File: config.mk
export PLATFORM = asap7
export DESIGN_NAME = round_arb_mux
export DESIGN_NICKNAME = d
export VERILOG_FILES = /design/src/rtl/round_arb_mux.sv
export SDC_FILE = /design/constraint.sdc
export NUM_CORES = 1
export LEC_CHECK = 0
export BUFFER_PORTS_ARGS = -buffer_cell BUFx2_ASAP7_75t_R
export CAP_MARGIN = 25
export CORE_UTILIZATION = 55
export CORNER = TC
export DETAILED_ROUTE_END_ITERATION = 10
export HOLD_SLACK_MARGIN = 5.0
export PLACE_DENSITY = 0.84
export SLEW_MARGIN = 20
export SYNTH_ARGS = -nofsm -noshare
export SYNTH_HDL_FRONTEND = slang
export SYNTH_SLANG_ARGS = --single-unit
File: constraint.sdc
# times in ps, capacitances in fF
create_clock -name clk -period 410 [get_ports clk]
set_input_delay 82 -clock clk [delete_from_list [all_inputs] [get_ports clk]]
set_output_delay 82 -clock clk [all_outputs]
set_load 0.5 [all_outputs]
File: src/rtl/round_arb_mux.sv
// N-channel byte-stream arbiter/mux feeding SubBytes.
// Arbitration is locked per block; output is a single register.
module round_arb_mux #(
  parameter int DATA_W      = 8,
  parameter int NUM_CH      = 2,
  parameter int BLOCK_BYTES = 16,
  parameter int ARB_MODE    = 0,
  localparam int CH_W = (NUM_CH > 1) ? $clog2(NUM_CH) : 1
) (
  input  logic                     clk,
  input  logic                     rst,
  input  logic [NUM_CH-1:0]        in_valid,
  input  logic [NUM_CH*DATA_W-1:0] in_data,
  output logic [NUM_CH-1:0]        in_ready,
  output logic [DATA_W-1:0]        dout,
  output logic                     dout_valid,
  output logic                     dout_last,
  output logic [CH_W-1:0]          dout_ch,
  input  logic                     dout_ready
);

  localparam int CNT_W = $clog2(BLOCK_BYTES) + 1;

  if (NUM_CH < 2 || NUM_CH > 16 || BLOCK_BYTES < 1) begin : g_param_chk
    $error("round_arb_mux: illegal NUM_CH or BLOCK_BYTES");
  end

  typedef enum logic {IDLE, LOCK} state_t;

  state_t            state, state_n;
  logic [CH_W-1:0]   owner, owner_n;
  logic [CH_W-1:0]   rr_ptr, rr_n;
  logic [CH_W-1:0]   win, acc_ch;
  logic [CNT_W-1:0]  cnt, cnt_n;
  logic              found;
  logic              load_ok;
  logic              acc;
  logic              last_n;
  logic [NUM_CH-1:0] grant;

  function automatic logic [CH_W-1:0] next_ch(
    input logic [CH_W-1:0] c
  );
    if (int'(c) == NUM_CH - 1) return '0;
    return c + CH_W'(1);
  endfunction

  always_comb begin
    win   = '0;
    found = 1'b0;
    if (ARB_MODE == 0) begin
      for (int i = 0; i < NUM_CH; i++) begin
        if (in_valid[i]) begin
          win   = CH_W'(i);
          found = 1'b1;
        end
      end
    end else begin
      for (int k = 0; k < NUM_CH; k++) begin
        if (!found &&
            in_valid[(int'(rr_ptr) + k) % NUM_CH]) begin
          win   = CH_W'((int'(rr_ptr) + k) % NUM_CH);
          found = 1'b1;
        end
      end
    end
  end

  always_comb begin
    grant = '0;
    if (state == IDLE) begin
      if (found) grant[win] = 1'b1;
    end else begin
      grant[owner] = 1'b1;
    end
  end

  assign load_ok  = !dout_valid || dout_ready;
  assign in_ready = (rst || !load_ok) ? '0 : grant;
  assign acc      = |(in_valid & in_ready);
  assign acc_ch   = (state == IDLE) ? win : owner;

  always_comb begin
    state_n = state;
    owner_n = owner;
    cnt_n   = cnt;
    rr_n    = rr_ptr;
    last_n  = 1'b0;
    if (acc) begin
      unique case (state)
        IDLE: begin
          if (BLOCK_BYTES == 1) begin
            last_n = 1'b1;
            rr_n   = next_ch(win);
          end else begin
            owner_n = win;
            cnt_n   = CNT_W'(1);
            state_n = LOCK;
          end
        end
        LOCK: begin
          if (cnt == CNT_W'(BLOCK_BYTES - 1)) begin
            last_n  = 1'b1;
            cnt_n   = '0;
            state_n = IDLE;
            rr_n    = next_ch(owner);
          end else begin
            cnt_n = cnt + CNT_W'(1);
          end
        end
        default: state_n = IDLE;
      endcase
    end
  end

  always_ff @(posedge clk) begin
    if (rst) begin
      state      <= IDLE;
      owner      <= '0;
      cnt        <= '0;
      rr_ptr     <= '0;
      dout       <= '0;
      dout_valid <= 1'b0;
      dout_last  <= 1'b0;
      dout_ch    <= '0;
    end else begin
      state  <= state_n;
      owner  <= owner_n;
      cnt    <= cnt_n;
      rr_ptr <= rr_n;
      if (acc) begin
        dout       <= in_data[acc_ch*DATA_W +: DATA_W];
        dout_valid <= 1'b1;
        dout_last  <= last_n;
        dout_ch    <= acc_ch;
      end else if (dout_ready) begin
        dout_valid <= 1'b0;
      end
    end
  end

endmodule

==> results of run 1 <==
[kinds of logic after synthesis]
family | synth area share [%]
compound gates | 37.5
buf+inv | 10.8
flops | 31.5
simple gates | 20.2
[per-layer routing]
| layer | track usage, % | vias up | wire, µm |
|---|---|---|---|
| M2 | 15.5 | 631 | 104 |
| M6 | 0 | 0 | 0 |
| M3 | 14.1 | 78 | 141 |
| M5 | 4.12 | 0 | 20 |
| M1 | - | 504 | - |
| M4 | 2.50 | 23 | 31 |
| M7 | 0 | - | 0 |
[layout by cell type, fill, tap and decap left out]
cell	netlist	final
NAND2x1	2	1
AO32x1	1	1
AND4x1	1	1
OR3x1	4	4
OA211x2	16	16
OR2x2	1	1
AO221x1	2	2
INVx1	20	20
DFFHQNx1	17	17
AND3x1	11	11
AND2x4	1	1
AOI211x1	10	10
AND2x2	3	3
NOR2x1	10	10
AOI21x1	9	9
BUFx10	0	1
NAND2x2	0	1
BUFx2	6	36
OR5x1	1	1
AO21x1	2	2
AO211x2	1	1
OR4x1	1	1
OA21x2	4	4
[metrics by stage]
step           std cells  hold slack [ps]  power (mW)  setup WS, ps
2_1_floorplan        126             66.3      0.0839           133
3_3_place_gp         188             67.4      0.0907          69.1
3_5_place_dp         188             69.4      0.0910          64.2
4_1_cts              192             60.7       0.123          8.84
5_1_grt              192             60.8       0.127          11.7
6_report             192             60.5       0.123          22.5
[flip-flops by register name, indices dropped and copies added, names as in the netlist]
signal	flops
state	1
dout	8
dout_last	1
owner	1
cnt	5
dout_valid	1
[layout make-up]
cell class                      count  area, µm²  share of cell area [%]
Clock buffer                        4      0.423                    2.24
Inverter                           20      0.875                    4.63
Multi-Input combinational cell     80       9.13                    48.3
Sequential cell                    17       4.96                    26.2
Tap cell                           38       1.11                    5.86
Timing Repair Buffer               33       2.41                    12.7
[final timing paths]
check	startpoint	to	slack, ps	cells after the start
worst max-delay path	state	in_ready[0]	23	4
worst min-delay path	in_data[8]	dout[0]	60	3
worst max register to register	state	dout[6]	117	4
worst min register to register	dout_last	dout_last	68	2
[power breakdown]
part	internal, mW	switching [mW]
Combinational	0.0161	0.0162
Sequential	0.0535	0.00318
Clock	0.0178	0.0160
[worst register-to-register path: stages (launching register included)]
cell and delay (ps):
DFFHQNx1 96, AND2x4 40, OR5x1 73, OA211x2 55, AOI211x1 16
[repair_timing]
item                       CTS  global route
resized for setup            0             1
setup endpoints to repair    0             1
hold buffers                 0             0
[synthesized netlist by cell type]
| cell | n | area (µm²) |
|---|---|---|
| NOR2x1 | 10 | 0.875 |
| NAND2x1 | 2 | 0.175 |
| AOI21x1 | 9 | 1.05 |
| OR2x2 | 1 | 0.0875 |
| OR3x1 | 4 | 0.350 |
| BUFx2 | 6 | 0.437 |
| BUFx6f | 2 | 0.292 |
| AND2x4 | 1 | 0.146 |
| AO221x1 | 2 | 0.292 |
| INVx1 | 20 | 0.875 |
| AOI211x1 | 10 | 1.75 |
| OR4x1 | 1 | 0.102 |
| AND3x1 | 11 | 0.962 |
| OA21x2 | 4 | 0.408 |
| AND4x1 | 1 | 0.102 |
| AO21x1 | 2 | 0.175 |
| OA211x2 | 16 | 1.87 |
| AND2x2 | 3 | 0.262 |
| DFFHQNx1 | 17 | 4.96 |
| BUFx3 | 1 | 0.0875 |
| AO32x1 | 1 | 0.117 |
| OR5x1 | 1 | 0.117 |
| AO211x2 | 1 | 0.233 |
==> impl_metrics.csv, run 1 <==
group,metric,value,unit
status,outcome,"completed",
clock_network,clock_latency,45,ps
cells_and_area,area_growth_syn_to_layout,20.2,%
grt,grt_max_degree,21,
clock_network,clkTransAtPathRegs,32,ps
timing,tightest_slew,107,ps
place,place_congestion,0.505,
worst_setup_path,required,328,ps
route,drt_wl_total,297,µm
timing,tns,0,ps
worst_setup_path,endpoint_kind,"output port",
timing,layout_worst_path_cycle_share,94.5,%
route,ant_nets,0,
floorplanning,die_w,7.35,µm
cells_and_area,final_area,18.9,µm²
timing,max_freq,2580,MHz
clock_network,cts_tree,"built",
place,place_hpwl,229,µm
yosys,ys.warnings.count,1,
floorplanning,num_rows,19,
timing,fin_skew,4.10,ps
clock_network,root_buffer,"BUFx2",
route,detail_route.first_pass.iterations,3,
worst_setup_path,crit_type,"register to output port",
hold_path,hold_path.class,"input port to register",
timing,finalHoldViolCount,0,
yosys,syn_nets,147,
yosys,synthCells,126,
clock_network,htreeDepth,1,
grt,grt_pass1_vias,1192,
worst_setup_path,max_stage_delay,96,ps
floorplanning,die_area,53.9,µm²
worst_setup_path,cp.arrival,305,ps
grt,gr-total-overflow,0,
worst_setup_path,path_buf_inv,1,
timing,rsz0062_at_grt,"false",
floorplanning,core_area,27.1,µm²
cells_and_area,nNetsFinal,176,
worst_setup_path,path_cells,"OR2x2, AND2x2, OA211x2, BUFx2",
floorplanning,io_pins,34,
yosys,ys_seq_elements,17,
place,place_area,18.4,µm²
worst_setup_path,cp_max_fo,14,
worst_setup_path,path_delay_family,"simple AND/OR/NAND/NOR gates",
floorplanning,start_util,57.9,%
power,leakagePower,14.6,nW
power,ir_worst_vdd,2770,µV
route,num_vias,1236,
worst_setup_path,crit_slowest_cell,"DFFHQNx1",
cells_and_area,fillers,142,
yosys,synth_cell_types,23,
yosys,synth_seq_area_share,31.5,%
clock_network,cts_setup_buffers,0,
cells_and_area,final_core_util,69.6,%
route,viasPerCell,6.44,
yosys,syn_area_per_cell,0.125,µm²
grt,grt_pass1_wl,495,µm
flow_run,maxCapViolations,0,
power,power.density,6500,mW/mm²
floorplanning,die_h,7.35,µm
timing,period_needed,387,ps
timing,slew_viol_final,0,
route,post-route-drc-count,0,
clock_network,max-clock-path-buffers,2,
timing,setup_viol,0,
clock_network,cts_buffers,3,
cells_and_area,n_antenna_cell,0,
route,drt_iter0_markers,27,
route,wl_per_cell,1.55,µm
timing,slew_headroom,66.7,%
grt,grtUsageTotal,7.39,%
clock_network,clock-sinks,17,
worst_setup_path,start_kind,"register",
place,io_buffers,33,
yosys,synth_area,15.7,µm²
cells_and_area,drive_above_1_share,41.6,%
Note: power is estimated with default switching activity, not from simulation.
==> run 2, diff against run 1 <==
Settings changed: CORE_UTILIZATION 55 to 52, PLACE_DENSITY 0.84 to 0.8, SETUP_SLACK_MARGIN from default to 50.0.
Clock period 410 ps to 421 ps, I/O delays scaled along.
==> run 2 against run 1 <==
  * Sequential power is 3.5% lower
  * Critical path type unchanged
  * Clock-buffer cell count stayed put
  * Clock skew is 0.20 ps lower
  * Combinational power is 4% higher
  * Largest power group unchanged
  * Die area is 4.2% higher
==> impl_metrics.csv, run 2 (synthesis gave the netlist of run 1 again) <==
group,metric,value,unit
grt,grtUsageTotal,7.05,%
timing,slew_headroom,68.7,%
timing,tightest_slew,100,ps
power,ir_worst_vdd,2710,µV
flow_run,maxCapViolations,0,
place,place_congestion,0.501,
cells_and_area,reg.largest.list,"dout x8, cnt x5",
worst_setup_path,start_kind,"register",
clock_network,htreeDepth,1,
worst_setup_path,max_stage_delay,78,ps
worst_setup_path,path_cells,"OR2x2, AND2x2, OA211x2, BUFx2",
cells_and_area,layout_commonest_cell,"BUFx2",
timing,slew_viol_final,0,
place,place_hpwl,238,µm
route,drt_wl_total,323,µm
cells_and_area,largest_register,"dout",
timing,finalHoldViolCount,0,
route,ant_nets,0,
cells_and_area,largest_reg_flops,8,
timing,tns,0,ps
clock_network,cts_buffers,3,
cells_and_area,nNetsFinal,179,
power,leakagePower,14.9,nW
clock_network,root_buffer,"BUFx2",
floorplanning,die_w,7.50,µm
clock_network,ctsHoldBuffers,0,
clock_network,clkTransAtPathRegs,32,ps
grt,grt_max_degree,21,
clock_network,cts_tree,"built",
worst_setup_path,crit_type,"register to output port",
cells_and_area,drive_above_1_share,43.3,%
cells_and_area,area_growth_syn_to_layout,21.5,%
place,io_buffers,33,
timing,max_freq,2750,MHz
route,num_vias,1298,
route,post-route-drc-count,0,
floorplanning,io_pins,34,
timing,rsz0062_at_grt,"false",
status,outcome,"completed",
floorplanning,num_rows,20,
route,drt_iter0_markers,30,
clock_network,clock_latency,46,ps
floorplanning,start_util,53.4,%
timing,setup_viol,0,
route,wl_per_cell,1.64,µm
hold_path,hold_path.class,"input port to register",
timing,layout_worst_path_cycle_share,86.3,%
floorplanning,die_area,56.2,µm²
timing,fin_skew,3.90,ps
grt,grt_pass1_vias,1287,
cells_and_area,final_cell_mix,"BUFx2, INVx1, OA211x2, DFFHQNx1, AND3x1",
route,route.m4.wl,43,µm
grt,grt_pass1_wl,519,µm
worst_setup_path,endpoint_kind,"output port",
worst_setup_path,required,337,ps
worst_setup_path,cp_max_fo,14,
worst_setup_path,crit_slowest_cell,"DFFHQNx2",
route,drt-m2-wl,103,µm
timing,period_needed,363,ps
route,detail_route.first_pass.iterations,4,
worst_setup_path,cp.arrival,279,ps
clock_network,max-clock-path-buffers,2,
route,viasPerCell,6.59,
cells_and_area,n_antenna_cell,0,
power,power.density,5960,mW/mm²
floorplanning,die_h,7.50,µm
clock_network,clock-sinks,17,
cells_and_area,final_core_util,64.9,%
floorplanning,core_area,29.5,µm²
grt,gr-total-overflow,0,
route,wl_m3,156,µm
==> run 2: repair_timing <==
action / 4_1_cts / 5_1_grt
hold endpoints to repair: 0 / 0
setup buffers: 3 / 0
endpoints found under the setup margin: 2 / 0
gates resized for setup: 2 / 0
==> run 2: layout make-up <==
class                      count  area [µm²]
fill                         157        10.4
timing repair buffer          36        2.67
clock buffer                   4       0.292
multi-input combinational     80        9.13
inverter                      20       0.875
sequential                    17        4.97
tap                           40        1.17
==> run 2: worst paths after layout <==
path / start / endpoint / slack (ps) / depth (start not counted)
worst min register to register: dout_last / dout_last / 67 / 2
worst min-delay path: in_data[10] / dout[2] / 64 / 3
worst max register to register: state / dout[4] / 134 / 5
worst max-delay path: state / in_ready[0] / 58 / 4
==> run 2: per-layer routing <==
metal | track usage (%) | vias to the layer above | part of all wire (%)
M4 | 2.68 | 24 | 13
M1 | - | 510 | -
M6 | 0 | 0 | 0
M7 | 0 | - | 0
M2 | 14.5 | 649 | 32
M3 | 13.9 | 115 | 48
M5 | 3.48 | 0 | 5.9
==> run 2: through the flow <==
stage               area [µm²]  cells  worst slack (ps)  power (mW)  hold slack, ps
finish                    19.1    197              57.7       0.114            64.0
global route              19.1    197              53.5       0.117            63.4
CTS                       19.1    197              62.3       0.113            63.5
detailed placement        18.5    190              72.7      0.0889            68.1
global placement          18.5    190              79.4      0.0884            67.3
floorplan                 15.7    126               142      0.0817            66.3
==> run 2: power breakdown <==
part           switching (mW)  total, mW  internal, mW  leakage, nW
Sequential            0.00255     0.0547        0.0522         3.84
Combinational          0.0169     0.0336        0.0166         10.7
Clock                  0.0158     0.0256       0.00971        0.273
==> run 2: critical path: cells and delay by family (launching register included) <==
| family | cells | cell delay, ps |
|---|---|---|
| flops | 1 | 78 |
| simple gates | 2 | 87 |
| buf+inv | 1 | 20 |
| compound gates | 1 | 45 |
